--- src/rtl/coherence_bus_arbiter.sv ---
// Round-robin snoop-bus arbiter and fill-source router for two cache controllers.
// Optional memory-wait watchdog and sticky bus_error port: define BUS_TIMEOUT_EN.
module coherence_bus_arbiter #(
  parameter int unsigned TIMEOUT_CYC = 255
) (
  input  logic             clk,
  input  logic             rst,
  input  logic [1:0]       read_miss,
  input  logic [1:0]       write_miss,
  input  logic [1:0]       invalidate,
  input  logic [1:0]       u_re,
  input  logic [1:0]       u_we,
  input  logic [1:0][12:0] BICO,
  input  logic [1:0]       cpu_search_found,
  input  logic [1:0][1:0]  block_state,
  input  logic [1:0][15:0] send_other_proc_data,
  input  logic             u_rdy,
  output logic [1:0]       grant,
  output logic [1:0][1:0]  cpu_datasel,
  output logic [1:0][12:0] BOCI,
  output logic [1:0]       cpu_search,
  output logic [1:0]       invalidate_from_other_cpu,
  output logic [1:0][15:0] other_proc_data,
`ifdef BUS_TIMEOUT_EN
  output logic             bus_error,
`endif
  output logic             bus_busy
);

  localparam logic [1:0] BS_SHARED   = 2'b01;
  localparam logic [1:0] BS_MODIFIED = 2'b10;
  localparam logic [1:0] SEL_DMEM    = 2'b00;
  localparam logic [1:0] SEL_OTHER   = 2'b01;

  typedef enum logic [2:0] {
    S_IDLE     = 3'd0,
    S_SNOOP    = 3'd1,
    S_RESP     = 3'd2,
    S_MEM_WAIT = 3'd3,
    S_INVAL    = 3'd4,
    S_DONE     = 3'd5
  } state_t;

  typedef enum logic [2:0] {
    RT_INV = 3'd0,
    RT_WM  = 3'd1,
    RT_RM  = 3'd2,
    RT_UWE = 3'd3,
    RT_URE = 3'd4
  } req_t;

  function automatic logic [1:0] core_onehot(input logic idx);
    return idx ? 2'b10 : 2'b01;
  endfunction

  state_t            state_q, state_d;
  req_t              type_q, type_d;
  logic              rr_q, rr_d;
  logic              w_q, w_d;
  logic [12:0]       addr_q, addr_d;
  logic [1:0]        grant_q, grant_d;
  logic [1:0]        search_q, search_d;
  logic [1:0]        inval_q, inval_d;
  logic [1:0][1:0]   sel_q, sel_d;
  logic [1:0][12:0]  boci_q, boci_d;
  logic [1:0][15:0]  opd_q, opd_d;
  logic              busy_q, busy_d;
  logic [1:0]        req_s;
  logic              hit_s;

`ifdef BUS_TIMEOUT_EN
  localparam logic [7:0] TMO_LIM = 8'(TIMEOUT_CYC - 1);
  logic [7:0] cnt_q, cnt_d;
  logic       err_q, err_d;
  logic       tmo_s;
`else
  localparam int unsigned unused_timeout_cyc = TIMEOUT_CYC;
`endif

  assign req_s = read_miss | write_miss | invalidate | u_re | u_we;

  // Arbitration and transaction sequencing.
  always_comb begin
    state_d = state_q;
    type_d  = type_q;
    rr_d    = rr_q;
    w_d     = w_q;
    addr_d  = addr_q;
    hit_s   = 1'b0;
`ifdef BUS_TIMEOUT_EN
    tmo_s   = 1'b0;
`endif
    case (state_q)
      S_IDLE: begin
        if (req_s[rr_q] || req_s[~rr_q]) begin
          w_d    = req_s[rr_q] ? rr_q : ~rr_q;
          addr_d = BICO[w_d];
          if (invalidate[w_d]) begin
            type_d  = RT_INV;
            state_d = S_INVAL;
          end else if (write_miss[w_d]) begin
            type_d  = RT_WM;
            state_d = S_SNOOP;
          end else if (read_miss[w_d]) begin
            type_d  = RT_RM;
            state_d = S_SNOOP;
          end else if (u_we[w_d]) begin
            type_d  = RT_UWE;
            state_d = S_MEM_WAIT;
          end else begin
            type_d  = RT_URE;
            state_d = S_MEM_WAIT;
          end
        end else begin
          state_d = S_IDLE;
        end
      end
      S_SNOOP: state_d = S_RESP;
      S_RESP: begin
        hit_s   = cpu_search_found[~w_q] &&
                  (block_state[~w_q] == BS_SHARED || block_state[~w_q] == BS_MODIFIED);
        state_d = hit_s ? S_DONE : S_MEM_WAIT;
      end
      S_MEM_WAIT: begin
        if (u_rdy) begin
          state_d = S_DONE;
`ifdef BUS_TIMEOUT_EN
        end else if (cnt_q == TMO_LIM) begin
          tmo_s   = 1'b1;
          state_d = S_DONE;
`endif
        end else begin
          state_d = S_MEM_WAIT;
        end
      end
      S_INVAL: state_d = S_DONE;
      S_DONE: begin
        rr_d    = ~w_q;
        state_d = S_IDLE;
      end
      default: state_d = S_IDLE;
    endcase
  end

  // Output next-values, aligned so each registered strobe is high during its state.
  always_comb begin
    sel_d  = sel_q;
    boci_d = boci_q;
    opd_d  = opd_q;
    busy_d = (state_d != S_IDLE);
    if (state_d == S_DONE) begin
      grant_d = core_onehot(w_d);
    end else begin
      grant_d = 2'b00;
    end
    if (state_d == S_SNOOP) begin
      search_d = core_onehot(~w_d);
    end else begin
      search_d = 2'b00;
    end
    // A write miss invalidates the other copy in RESP whether or not the snoop hit.
    if (state_d == S_INVAL || (state_d == S_RESP && type_d == RT_WM)) begin
      inval_d = core_onehot(~w_d);
    end else begin
      inval_d = 2'b00;
    end
    if (state_d == S_SNOOP || state_d == S_INVAL) begin
      boci_d[~w_d] = addr_d;
    end else begin
      boci_d = boci_q;
    end
    if (state_q == S_RESP && hit_s) begin
      sel_d[w_q] = SEL_OTHER;
      opd_d[w_q] = send_other_proc_data[~w_q];
    end else if (state_d == S_MEM_WAIT) begin
      sel_d[w_d] = SEL_DMEM;
    end else begin
      sel_d = sel_q;
    end
  end

`ifdef BUS_TIMEOUT_EN
  // Watchdog counter next-state; bus_error is sticky until reset.
  always_comb begin
    if (state_q == S_MEM_WAIT) begin
      cnt_d = cnt_q + 8'd1;
    end else begin
      cnt_d = 8'd0;
    end
    err_d = err_q | tmo_s;
  end

  // Watchdog registers.
  always_ff @(posedge clk) begin
    if (rst) begin
      cnt_q <= 8'd0;
      err_q <= 1'b0;
    end else begin
      cnt_q <= cnt_d;
      err_q <= err_d;
    end
  end

  assign bus_error = err_q;
`endif

  // State and output registers.
  always_ff @(posedge clk) begin
    if (rst) begin
      state_q  <= S_IDLE;
      type_q   <= RT_RM;
      rr_q     <= 1'b0;
      w_q      <= 1'b0;
      addr_q   <= 13'h0000;
      grant_q  <= 2'b00;
      search_q <= 2'b00;
      inval_q  <= 2'b00;
      sel_q    <= 4'h0;
      boci_q   <= 26'h0000000;
      opd_q    <= 32'h00000000;
      busy_q   <= 1'b0;
    end else begin
      state_q  <= state_d;
      type_q   <= type_d;
      rr_q     <= rr_d;
      w_q      <= w_d;
      addr_q   <= addr_d;
      grant_q  <= grant_d;
      search_q <= search_d;
      inval_q  <= inval_d;
      sel_q    <= sel_d;
      boci_q   <= boci_d;
      opd_q    <= opd_d;
      busy_q   <= busy_d;
    end
  end

  assign grant                     = grant_q;
  assign cpu_search                = search_q;
  assign invalidate_from_other_cpu = inval_q;
  assign cpu_datasel               = sel_q;
  assign BOCI                      = boci_q;
  assign other_proc_data           = opd_q;
  assign bus_busy                  = busy_q;

endmodule

--- config.mk ---
export PLATFORM = ihp-sg13g2
export DESIGN_NAME = coherence_bus_arbiter
export DESIGN_NICKNAME = d
export VERILOG_FILES = /design/src/rtl/coherence_bus_arbiter.sv
export SDC_FILE = /design/constraint.sdc
export NUM_CORES = 1
export LEC_CHECK = 0
export ABC_AREA = 1
export BUFFER_PORTS_ARGS = -buffer_cell sg13g2_buf_2
export CORE_ASPECT_RATIO = 2
export CORE_MARGIN = 20
export CORE_UTILIZATION = 50
export CTS_BUF_LIST = sg13g2_buf_8
export CTS_CLUSTER_SIZE = 5
export DETAILED_ROUTE_END_ITERATION = 16
export PLACE_DENSITY = 0.78
export SLEW_MARGIN = 10
export SYNTH_ARGS = -nofsm -noshare
export SYNTH_HDL_FRONTEND = slang
export SYNTH_SLANG_ARGS = --single-unit
--- constraint.sdc ---
create_clock -name clk -period 4.02 [get_ports clk]
set_clock_uncertainty 0.05 [all_clocks]
set_input_delay 0.402 -clock clk [delete_from_list [all_inputs] [get_ports clk]]
set_output_delay 0.402 -clock clk [all_outputs]
set_load 0.02 [all_outputs]
Yosys cells after proc, flatten, opt, wreduce, memory -nomap -nowiden
Index checks and enable logic that the tools add are counted.
W data, S select, Z words.

storage, ports and cells
  RAM bits = 0
  word-level logic and storage cells = 122
  memories kept = 0
  bits in registers = 90
  bits in read-only memories = 0
  input port bits = 77
  output and inout bits = 69
  bits in latches = 0

operators by class
  bitwise logic cells = 15
  divide/modulo/power cells = 0
  shifts and indexed selects = 0
  equal/unequal tests = 13
  $lt $le $gt $ge = 10
  reduce and logical (&&, ||, !) cells = 16
  $add $sub $neg = 0
  multiplexer cells = 53
  $mul = 0

operators with widths
  cell                  count
  $mux W13              5
  $mux W16              3
  $bwmux W32            1
  $mux W3               10
  $bwmux W26            1
  $mux W1               18
  $demux W16 S1         1
  $mux W2               8
  $pmux W3 S5           1
  $lt A1 B2 Y1 const B  7
  $demux W13 S1         1
  $eq A3 B2 Y1 const B  4
  $eq A3 B3 Y1 const B  4
  $or A2 B2 Y2          5
  $eq A3 B1 Y1 const B  3
  $mux W4               2
  $logic_and A1 B1 Y1   6
  $not A1 Y1            6
  $reduce_or A2 Y1      3
  $and A4 B4 Y4         1
  $demux W2 S1          2
  $logic_or A1 B1 Y1    4
  $not A4 Y4            1
  $ge A1 B1 Y1 const B  3
  7 further kinds       7

Longest topological paths before layout
Gate-level depths: netlist (run 1).

  depth after elaboration = 20
  mapped depth = 16
  gate-level depth less buffers = 15

Worst setup path before layout (run 1)
OpenSTA, ideal clock, no wires.

  path type = input to register
  start point = input invalidate[0]
  end point = register boci_q (netlist bit BOCI[10])
  path slack = 2.331 ns
  buffers on the path = 1
  stages on the path = 16
  required time = 3.851 ns
  arrival time = 1.520 ns
  setup time = 0.119 ns
  cell sequence = nor2_2 -> nand3_1 -> nand2_2 -> nand2_2 -> nand2_2 -> nand2_1 -> nand2_2 -> nand2_1 -> nor2_2 -> nand2_2 -> nand2_2 -> buf_8 -> nand2_2 -> nand2_1 -> nand2_1 -> nor2b_2

between the ends
  word-level cells in the longest chain between the ends = 15
  elaborated cells on any way between the ends = 36
  classes of those cells = 2 x order compare; 2 x eq/ne; 25 x mux; 4 x bitwise; 3 x reduce/logical

RTL lines
  item                                          RTL line  text
  from (decl)                                   10        input logic [1:0] invalidate,
  $or A2 B2 Y2 (3 in a row)                     80        assign req_s = read_miss | write_miss | invalidate | u_re | u_we;
  $mux W1 (not written as such) (2 in a row)    95, 96
  $mux W1                                       96        w_d = req_s[rr_q] ? rr_q : ~rr_q;
  $mux W1 (not written as such) (2 in a row)    104       end else if (read_miss[w_d]) begin
  $mux W2                                       104
  $mux W2                                       101       end else if (write_miss[w_d]) begin
  $mux W3                                       98        if (invalidate[w_d]) begin
  $mux W3                                       95        if (req_s[rr_q] || req_s[~rr_q]) begin
  $pmux W3 S5                                   93        case (state_q)
  $eq A3 B1 Y1 or $eq A3 B3 Y1 (tied branches)  167       if (state_d == S_SNOOP || state_d == S_INVAL) begin
  $logic_or A1 B1 Y1                            167
  to (signal assigned)                          232       boci_q <= boci_d;
  to (decl)                                     65        logic [1:0][12:0] boci_q, boci_d;

Several ways; a longest one is shown, not always the timed one. The select of a mux whose other input is x is not followed.
A chain may end at the register's enable or synchronous reset.

Worst setup path in the final report (run 1)
  start point = register w_q
  end point = register boci_q (netlist bit BOCI[11])

between the ends
  word-level cells in the longest chain between the ends = 9
  elaborated cells on any way between the ends = 22
  classes of those cells = 2 x order compare; 4 x eq/ne; 11 x mux; 1 x bitwise; 4 x reduce/logical

RTL lines
  item                                          RTL line  text
  from (decl)                                   59        logic w_q, w_d;
  from (signal assigned)                        226       w_q <= w_d;
  $mux W2 (not written as such) (2 in a row)    121       (block_state[~w_q] == BS_SHARED || block_state[~w_q] == BS_MODIFIED);
  $eq A2 B1 Y1 or $eq A2 B2 Y1 (tied branches)  121
  $logic_or A1 B1 Y1                            121
  $logic_and A1 B1 Y1                           120       hit_s = cpu_search_found[~w_q] &&
  $mux W3                                       122       state_d = hit_s ? S_DONE : S_MEM_WAIT;
  $pmux W3 S5                                   93
  $eq A3 B1 Y1 or $eq A3 B3 Y1 (tied branches)  167
  $logic_or A1 B1 Y1                            167

Several ways; a longest one is shown, not always the timed one. The select of a mux whose other input is x is not followed.

==> results.py, run 1 <==
metrics = {
    "global_route": {
        "grt_pass1_wl_um": 28600,
        "grt_max_degree": 17,
        "track_usage_pct": 8.885,
        "antenna_found_initial": 0,
        "overflow": 0,
        "grt_pass1_vias": 4263,
    },
    "power": {
        "power.total_mw": 3.280,
        "ir_drop_mv": 4.884,
        "p_per_area_nw_per_um2": 307.2,
        "power_leakage_nw": 397.8,
    },
    "yosys": {
        "synth_flop_cell": "dfrbpq_1",
        "ys_types": 26,
        "netlist_top_cells_area": "dfrbpq_1 53%, nand2_1 6.9%, o21ai_1 6.8%, a21oi_1 6.3%, inv_1 5.3%",
        "synth_cells": 540,
        "netlist_area_um2": 8268,
        "synth_most_common_cell": "dfrbpq_1",
        "synth_top_area_share_pct": 53.33,
        "ys_ff_latch": 90,
        "avgSynthCellArea_um2": 15.31,
        "yosysWarnings": 1,
        "synth_common_cells": "90 x dfrbpq_1, 80 x inv_1, 79 x nand2_1, 62 x o21ai_1, 57 x a21oi_1",
        "synth_top_cell_by_area": "dfrbpq_1",
        "seq_area_frac_synth_pct": 53.33,
    },
    "timing": {
        "finalHoldViolCount": 0,
        "relSlewSlack_pct": 89.10,
        "setup_ws_ns": 2.120,
        "fanout_violations": 1,
        "period_needed_ns": 1.900,
        "fin_crit_sh_pct": 47.27,
        "drv_slew": 0,
        "finalSetupViolCount": 0,
        "rsz0062_at_grt": "false",
        "tightest_slew_ns": 0.2732,
        "fmax_mhz": 526.2,
        "finalSetupTns_ns": 0,
    },
    "floorplanning": {
        "die_area_um2": 29050,
        "die_h_um": 221.9,
        "rows": 47,
        "start_util_pct": 51.30,
        "floorplan.die.width_um": 130.9,
        "pin_count": 146,
        "core_um2": 16120,
        "nWellTaps": 0,
    },
    "route": {
        "route.metal4.wl_um": 413,
        "wl_metal3_um": 8028,
        "avgViaCountPerCell": 5.108,
        "first_iter_violations": 148,
        "num_vias": 4117,
        "firstDrtPassIters": 4,
        "post_drt_wl_per_cell_um": 22.44,
        "drcViolationCount": 0,
        "wl_metal2_um": 9646,
        "ant_nets": 0,
        "drt-total-wl_um": 18090,
    },
    "finish": {
        "fill_cells": 841,
        "fin_area_um2": 10680,
        "area_growth_pct": 29.14,
        "antenna_cells": 0,
        "multi_input_area_um2": 3148,
        "fin_util_pct": 66.25,
        "final_nets": 879,
        "final-seq-area_um2": 4409,
        "drive_gt1_share_pct": 26.18,
    },
    "clocking": {
        "cts_max_path_buffers": 2,
        "cts_tree": "built",
        "cts-buffers-inserted": 17,
        "clkTransAtPathRegs_ns": 0.03,
        "postCtsSetupRepairBufs": 0,
        "h-tree-depth": 4,
        "cts_hold_buf": 0,
        "cts-resized-gates": 0,
        "root_buffer": "buf_8",
        "clkLatencyLatePin_ns": 0.23,
        "cts_num_sinks": 90,
    },
    "worst_setup_path": {
        "required_ns": 4.09,
        "r2r_cells": 13,
        "startpoint_type": "flop",
        "critical_path_class": "reg2reg",
        "cp_num_cells": 13,
        "cpPeakStageDelay_ns": 0.29,
        "crit_chain": "inv_4 -> o21ai_1 -> nor2_2 -> nand2_2 -> nand2_1 -> nor2b_1 -> nand2_1 -> nor2_2 -> nand2_2 -> a21oi_2 -> buf_1 -> nand2_1 -> nor2b_2",
        "worst_setup_path_end_kind": "flop",
        "cp-startpoint": "w_q$_SDFF_PP0_",
        "crit_family": "simple AND/OR/NAND/NOR gates",
        "reg2reg_from": "w_q$_SDFF_PP0_",
        "critPathSlowestCell": "dfrbpq_1",
        "crit_fanout": 8,
        "cpMostUsedCell": "nand2_1",
        "cp.arrival_ns": 1.97,
        "cp_num_buf_inv": 2,
    },
    "min_path": {
        "min_path_cells": 2,
        "hold_path_class": "reg2reg",
        "worstHoldStart": "cpu_datasel[3]$_SDFFE_PP0P_",
    },
    "run": {
        "cap_violations": 0,
    },
    "placed_design": {
        "place_area_um2": 10240,
        "gp_congestion": 0.5980,
        "portBuffers": 145,
        "place_hpwl_um": 15230,
        "pre_cts_slack_ns": 1.904,
    },
    "run_status": {
        "violations": "max-fanout violations",
        "status": "finished with violations",
    },
}
-- stage by stage --
step,hold WS [ns],cells
global placement,0.2246,783
global route,0.2548,806
floorplan,0.2368,629
CTS,0.2311,806
finish,0.2267,806
detailed placement,0.2227,783
-- cell usage in the layout, fill, tap and decap left out, drive strengths merged, types with 10 or more instances in the layout --
cell type	Yosys	layout
dfrbpq	90	90
inv	83	89
o21ai	62	62
a21oi	59	59
nor2	51	51
nand2	97	97
tiehi	1	90
nor3	10	10
nor2b	23	23
nand3	13	13
buf	26	197
mux2	16	16
-- worst register-to-register path: stages, from the launching register on --
cell and delay (ns):
dfrbpq_1 0.29, inv_4 0.05, o21ai_1 0.06, nor2_2 0.07
nand2_2 0.09, nand2_1 0.09, nor2b_1 0.18, nand2_1 0.11
nor2_2 0.09, nand2_2 0.13, a21oi_2 0.17, buf_1 0.20
nand2_1 0.09, nor2b_2 0.10
-- where the power goes --
group / switching (mW) / internal (mW)
combinational: 0.706 / 0.458
clock: 0.223 / 0.312
sequential: 0.0680 / 1.51
total: 0.997 / 2.28
-- final cells by class --
cell class | count | area share (%)
Inverter | 83 | 4.350
Clock inverter | 6 | 0.3059
Clock buffer | 17 | 3.755
Multi-Input combinational cell | 340 | 29.48
Tie cell | 90 | 6.117
Timing Repair Buffer | 180 | 14.70
Sequential cell | 90 | 41.29
-- cell families (layout without fill, tap and decap cells) --
family	after synthesis	count (layout)	share of synthesized area, %
other	1	90	0.08778
buffers and inverters	109	286	8.514
AO/OA/AOI/OAI	124	124	13.80
multiplexers	16	16	3.511
flip-flops	90	90	53.33
AND/OR/NAND/NOR	200	200	20.76
-- per-layer routing --
| layer | track usage (%) | share of wire (%) | vias to the layer above |
|---|---|---|---|
| Metal3 | 13.32 | 44 | 78 |
| Metal5 | 0 | 0 | - |
| Metal1 | - | - | 2218 |
| Metal4 | 0.1318 | 2.3 | 0 |
| Metal2 | 23.51 | 53 | 1821 |
-- path summary, 6_finish.rpt --
| path | end | slack [ns] |
|---|---|---|
| setup / recovery | BOCI[11]$_SDFFE_PP0P_ | 2.12 |
| setup reg to reg | BOCI[11]$_SDFFE_PP0P_ | 2.12 |
| hold reg to reg | cpu_datasel[3]$_SDFFE_PP0P_ | 0.23 |
| hold / removal | cpu_datasel[3]$_SDFFE_PP0P_ | 0.23 |
-- state kept, by name, indices dropped and copies added, names as in the netlist --
register,cells
grant,2
bus_busy,1
BOCI,26
other_proc_data,32
addr_q,13
cpu_datasel,4
w_q,1
cpu_search,2
state_q,3
invalidate_from_other_cpu,2
rr_q,1
type_q,3
Power figures use the tool's default switching activity.
==> run 2, diff against run 1 <==
- ABC_AREA: 1 -> 0
- CORE_UTILIZATION: 50 -> 48
- PLACE_DENSITY: 0.78 -> 0.79
- clock period: 4.02 -> 1.7 ns (I/O delays scaled with it)
==> run 2 against run 1 <==
Compared with the run above: the flow still finishes with violations (max-fanout violations); hold slack lost 0.12 ns; routed wire length grew 3.7%; setup slack lost 1.9 ns; clock power grew 140%.
==> results.py, run 2 <==
metrics = {
    "floorplanning": {
        "rows": 47,
        "nWellTaps": 0,
        "pin_count": 146,
        "core_um2": 16290,
        "floorplan.die.width_um": 132.0,
        "die_area_um2": 29560,
        "die_h_um": 224.0,
        "start_util_pct": 49.87,
    },
    "timing": {
        "rsz0062_at_grt": "false",
        "fanout_violations": 1,
        "fin_crit_sh_pct": 89.73,
        "finalSetupTns_ns": 0,
        "drv_slew": 0,
        "finalHoldViolCount": 0,
        "finalSetupViolCount": 0,
        "period_needed_ns": 1.525,
        "fmax_mhz": 655.6,
        "relSlewSlack_pct": 88.15,
        "tightest_slew_ns": 0.2970,
    },
    "clocking": {
        "cts_num_sinks": 90,
        "postCtsSetupRepairBufs": 0,
        "clkTransAtPathRegs_ns": 0.03,
        "cts-buffers-inserted": 17,
        "cts-resized-gates": 0,
        "root_buffer": "buf_8",
        "cts_tree": "built",
        "cts_hold_buf": 0,
        "h-tree-depth": 4,
        "cts_max_path_buffers": 2,
        "clkLatencyLatePin_ns": 0.23,
    },
    "run_status": {
        "violations": "max-fanout violations",
        "status": "finished with violations",
    },
    "finish": {
        "final_cell_mix": "149 x buf_2, 106 x nor2_1, 90 x dfrbpq_1, 90 x tiehi, 52 x nor3_1",
        "final_common_cell": "buf_2",
        "largest_reg_flops": 32,
        "drive_gt1_share_pct": 24.97,
        "fin_util_pct": 64.43,
        "antenna_cells": 0,
        "final_nets": 798,
        "area_growth_pct": 29.19,
    },
    "worst_setup_path": {
        "cp.arrival_ns": 1.56,
        "worst_setup_path_end_kind": "flop",
        "cpPeakStageDelay_ns": 0.31,
        "critPathSlowestCell": "and3_1",
        "cp_num_cells": 6,
        "required_ns": 1.73,
        "crit_fanout": 8,
        "cpMostUsedCell": "nor3_1",
        "crit_chain": "inv_1 -> nor3_1 -> and3_1 -> buf_1 -> nor2_1 -> nor3_1",
        "crit_family": "simple AND/OR/NAND/NOR gates",
        "startpoint_type": "flop",
        "r2r_cells": 6,
        "cp_num_buf_inv": 2,
        "critical_path_class": "reg2reg",
    },
    "yosys": {
        "ys_types": 32,
        "synth_cells": 461,
        "synth_flop_cell": "dfrbpq_1",
        "netlist_area_um2": 8123,
        "ys_ff_latch": 90,
        "seq_area_frac_synth_pct": 54.28,
        "synth_common_cells": "106 x nor2_1, 90 x dfrbpq_1, 52 x nor3_1, 43 x mux2_1, 29 x nor2b_1",
        "yosysWarnings": 1,
        "netlist_top_cells_area": "dfrbpq_1 54%, mux2_1 9.6%, nor2_1 9.5%, nor3_1 5.8%, nor2b_1 3.2%",
        "synth_top_cell_by_area": "dfrbpq_1",
        "avgSynthCellArea_um2": 17.62,
        "synth_most_common_cell": "nor2_1",
        "synth_top_area_share_pct": 54.28,
    },
    "global_route": {
        "antenna_found_initial": 0,
        "grt_pass1_vias": 4002,
        "grt_pass1_wl_um": 28580,
        "grt_max_degree": 17,
        "overflow": 0,
        "track_usage_pct": 8.946,
    },
    "route": {
        "drt-total-wl_um": 18760,
        "drcViolationCount": 0,
        "wl_metal2_um": 10110,
        "ant_nets": 0,
        "route.metal4.wl_um": 509,
        "post_drt_wl_per_cell_um": 25.88,
        "firstDrtPassIters": 4,
        "routed.top_layer": "Metal4",
        "num_vias": 3966,
        "first_iter_violations": 182,
        "wl_metal3_um": 8149,
        "avgViaCountPerCell": 5.470,
    },
    "power": {
        "ir_drop_mv": 7.238,
        "power_leakage_nw": 421.2,
        "p_per_area_nw_per_um2": 587.5,
    },
    "min_path": {
        "hold_path_class": "in2reg",
        "min_path_cells": 3,
    },
    "placed_design": {
        "portBuffers": 145,
        "gp_congestion": 0.6011,
        "place_hpwl_um": 15750,
    },
    "run": {
        "cap_violations": 0,
    },
}
run 2: cell types whose count changed after synthesis, moves of 18 or more:
cell and change:
nor2b_1 +25, nor2b_2 -18, nand2_2 -18, o21ai_1 -41, nor2_1 +60, nand2_1 -70, nor3_1 +44, inv_1 -69
mux2_1 +27, a21oi_1 -37
run 2: path summary, 6_finish.rpt:
kind | to | slack (ns) | startpoint
setup / recovery | other_proc_data[29]$_SDFFE_PP0P_ | 0.17 | state_q[1]$_SDFF_PP0_
setup reg to reg | other_proc_data[29]$_SDFFE_PP0P_ | 0.17 | state_q[1]$_SDFF_PP0_
hold reg to reg | cpu_datasel[3]$_SDFFE_PP0P_ | 0.23 | cpu_datasel[3]$_SDFFE_PP0P_
hold / removal | addr_q[6]$_SDFF_PP0_ | 0.10 | BICO[6]
run 2: layout make-up:
type	count	area [µm²]
Multi-Input combinational cell	326	3286
Clock buffer	17	401.0
Inverter	12	67.13
Tie cell	90	653.2
Fill cell	825	5793
Timing Repair Buffer	184	1646
Clock inverter	6	32.66
Sequential cell	90	4409
run 2: report_power, final:
part	internal [mW]	switching, mW	total, mW
logic	0.679	0.759	1.44
clock network	0.738	0.532	1.27
registers	3.34	0.119	3.46
total	4.76	1.41	6.17
run 2: layer usage:
metal | global-route usage [%] | vias to the layer above
Metal3 | 12.97 | 82
Metal2 | 24.09 | 1823
Metal1 | - | 2061
Metal4 | 0.06266 | 0
Metal5 | 0 | -
run 2: worst reg2reg max path, delay by kind of cell, from the launching register on:
| kind | cells | stage delay (ns) |
|---|---|---|
| buf+inv | 2 | 0.28 |
| flops | 1 | 0.25 |
| simple gates | 4 | 0.81 |
run 2: per-stage QoR:
step | std cells | cell area (µm²) | setup slack [ns] | total power [mW] | hold slack (ns)
after floorplan | 550 | 8769 | 0.3008 | 4.452 | 0.2232
after detailed placement | 702 | 10060 | 0.06591 | 4.923 | 0.2219
after CTS | 725 | 10490 | 0.1598 | 6.203 | 0.08869
final | 725 | 10490 | 0.1746 | 6.166 | 0.1049
after global placement | 702 | 10060 | 0.1412 | 4.890 | 0.2191
after global routing | 725 | 10490 | 0.03145 | 6.421 | 0.09373
run 2: cell families (layout without fill, tap and decap cells):
family	after synthesis	after routing	synth area share, %
buffers and inverters	44	219	5.182
XOR/XNOR	2	2	0.3574
AO/OA/AOI/OAI	51	51	6.096
multiplexers	47	47	10.59
other	1	90	0.08935
flip-flops	90	90	54.28
AND/OR/NAND/NOR	226	226	23.41
==> run 3, diff against run 2 <==
- BUFFER_PORTS_ARGS: -buffer_cell sg13g2_buf_2 -> default
- CORE_UTILIZATION: 48 -> 50
- DONT_BUFFER_PORTS: default -> 1
- PLACE_DENSITY: 0.79 -> 0.71
==> run 3 against run 2 <==
Compared with the run above: the flow still finishes with violations (max-fanout violations); fmax down 3.9%; design area down 13%; combinational power down 28%; non-clock buffer count down 150; core utilization down 5.9 points; final cell count down 21%; sequential power up 5%; clock power about the same; register-to-register slack worse by 0.06 ns; power down 4.1%; hold slack worse by 0.098 ns; via count down 15%; critical endpoint is now BOCI[24]$_SDFFE_PP0P_.
==> results.py, run 3 (synthesis gave the netlist of run 2 again) <==
metrics = {
    "run_status": {
        "status": "finished with violations",
        "violations": "max-fanout violations",
    },
    "worst_setup_path": {
        "startpoint_type": "flop",
        "worst_setup_path_end_kind": "flop",
        "r2r_cells": 5,
        "cp.arrival_ns": 1.65,
        "cpPeakStageDelay_ns": 0.31,
        "crit_chain": "nor3_1 -> nand3b_1 -> nor2b_2 -> buf_2 -> mux2_1",
        "r2r_setup_slack_ns": 0.11,
        "endpoint": "BOCI[24]$_SDFFE_PP0P_",
        "required_ns": 1.76,
        "critical_path_class": "reg2reg",
        "crit_fanout": 8,
        "reg2reg_from": "state_q[1]$_SDFF_PP0_",
        "cp-startpoint": "state_q[1]$_SDFF_PP0_",
        "critPathSlowestCell": "nor3_1",
        "reg2reg_to": "BOCI[24]$_SDFFE_PP0P_",
    },
    "route": {
        "num_vias": 3364,
        "first_iter_violations": 217,
        "ant_nets": 0,
        "drt-total-wl_um": 17710,
        "firstDrtPassIters": 4,
        "drcViolationCount": 0,
        "post_drt_wl_per_cell_um": 30.81,
        "avgViaCountPerCell": 5.850,
    },
    "clocking": {
        "h-tree-depth": 4,
        "clkLatencyLatePin_ns": 0.23,
        "cts_num_sinks": 90,
        "cts_max_path_buffers": 2,
        "cts_tree": "built",
        "cts-buffers-inserted": 17,
        "clkTransAtPathRegs_ns": 0.03,
        "root_buffer": "buf_8",
        "cts-resized-gates": 0,
    },
    "min_path": {
        "hold_path_class": "in2reg",
        "min_path_cells": 2,
    },
    "global_route": {
        "use_metal2_pct": 23.61,
        "grt_max_degree": 41,
        "track_usage_pct": 8.501,
        "top_usage_layer": "Metal2",
        "antenna_found_initial": 0,
        "use_metal3_pct": 12.06,
        "metal4_usage_pct": 0,
        "grt_pass1_vias": 3233,
        "overflow": 0,
        "grt_pass1_wl_um": 25700,
    },
    "timing": {
        "fanout_violations": 1,
        "tightest_slew_ns": 0.3241,
        "finalSetupViolCount": 0,
        "period_needed_ns": 1.588,
        "finalSetupTns_ns": 0,
        "rsz0062_at_grt": "false",
        "setup_ws_ns": 0.1122,
        "finalHoldViolCount": 0,
        "fmax_mhz": 629.8,
        "drv_slew": 0,
        "fin_crit_sh_pct": 93.40,
        "relSlewSlack_pct": 87.08,
    },
    "finish": {
        "final_common_cell": "nor2_1",
        "final-seq-area_um2": 4409,
        "fill_cells": 850,
        "final_nets": 648,
        "antenna_cells": 0,
        "largest_reg_flops": 32,
        "multi_input_area_um2": 3286,
        "area_growth_pct": 12.46,
        "final_cell_mix": "106 x nor2_1, 90 x dfrbpq_1, 90 x tiehi",
        "drive_gt1_share_pct": 5.739,
    },
    "power": {
        "power_leakage_nw": 440.6,
        "p_per_area_nw_per_um2": 647.2,
        "ir_drop_mv": 7.536,
    },
    "floorplanning": {
        "die_h_um": 220.3,
        "nWellTaps": 0,
        "core_um2": 15610,
        "pin_count": 146,
        "start_util_pct": 52.05,
        "rows": 46,
        "floorplan.die.width_um": 130.1,
        "die_area_um2": 28660,
    },
    "placed_design": {
        "pre_cts_slack_ns": 0.06015,
        "portBuffers": 0,
        "gp_congestion": 0.6010,
        "place_hpwl_um": 14200,
    },
    "run": {
        "cap_violations": 0,
    },
}
-- run 3: metal layers --
metal,share of wire [%],vias up,routed length (µm)
Metal4,1.6,0,283
Metal2,56,1555,9868
Metal1,-,1746,-
Metal3,43,63,7563
Metal5,0,-,0
-- run 3: repair_timing --
action                                 4_1_cts  5_1_grt
endpoints found under the hold margin       40        0
setup buffers                                0        0
hold buffers                                 2        0
-- run 3: through the flow --
step / utilization (%) / hold slack (ns) / instances / total power [mW] / instance area [µm²]
global route: 58.53 / 0.01515 / 575 / 6.147 / 9136
global placement: 55.27 / 0.2265 / 544 / 4.630 / 8626
finish: 58.53 / 0.006492 / 575 / 5.913 / 9136
detailed placement: 55.27 / 0.2279 / 544 / 4.661 / 8626
CTS: 58.25 / 0.002592 / 569 / 5.949 / 9092
floorplan: - / 0.2232 / 550 / 4.452 / 8769
-- run 3: cell type report --
cell class	count	area share [%]
clock buffers	17	4.389
multi-input cells	326	35.97
inverters	12	0.7349
flip-flops and latches	90	48.26
repair buffers	34	3.138
tie cells	90	7.150
clock inverters	6	0.3575
-- run 3: worst max-delay path, delay by kind of cell, from the launching register on --
family	cells	cell delay (ns)
buffers and inverters	1	0.22
flip-flops	1	0.23
multiplexers	1	0.19
AND/OR/NAND/NOR	3	0.77
-- run 3: worst min-delay path by stage --
stage	startpoint	endpoint	slack, ns
floorplan	type_q[0]$_SDFF_PP0_	type_q[0]$_SDFF_PP0_	0.22
global route	rst	type_q[1]$_SDFF_PP1_	0.02
detailed placement	rst	state_q[2]$_SDFF_PP0_	0.23
finish	rst	type_q[1]$_SDFF_PP1_	0.006
CTS	rst	type_q[1]$_SDFF_PP1_	0.003
global placement	rst	state_q[1]$_SDFF_PP0_	0.23
-- run 3: report_power, final --
part	switching, mW	internal [mW]	total [mW]
Combinational	0.525	0.500	1.03
Sequential	0.277	3.34	3.62
Clock	0.530	0.738	1.27
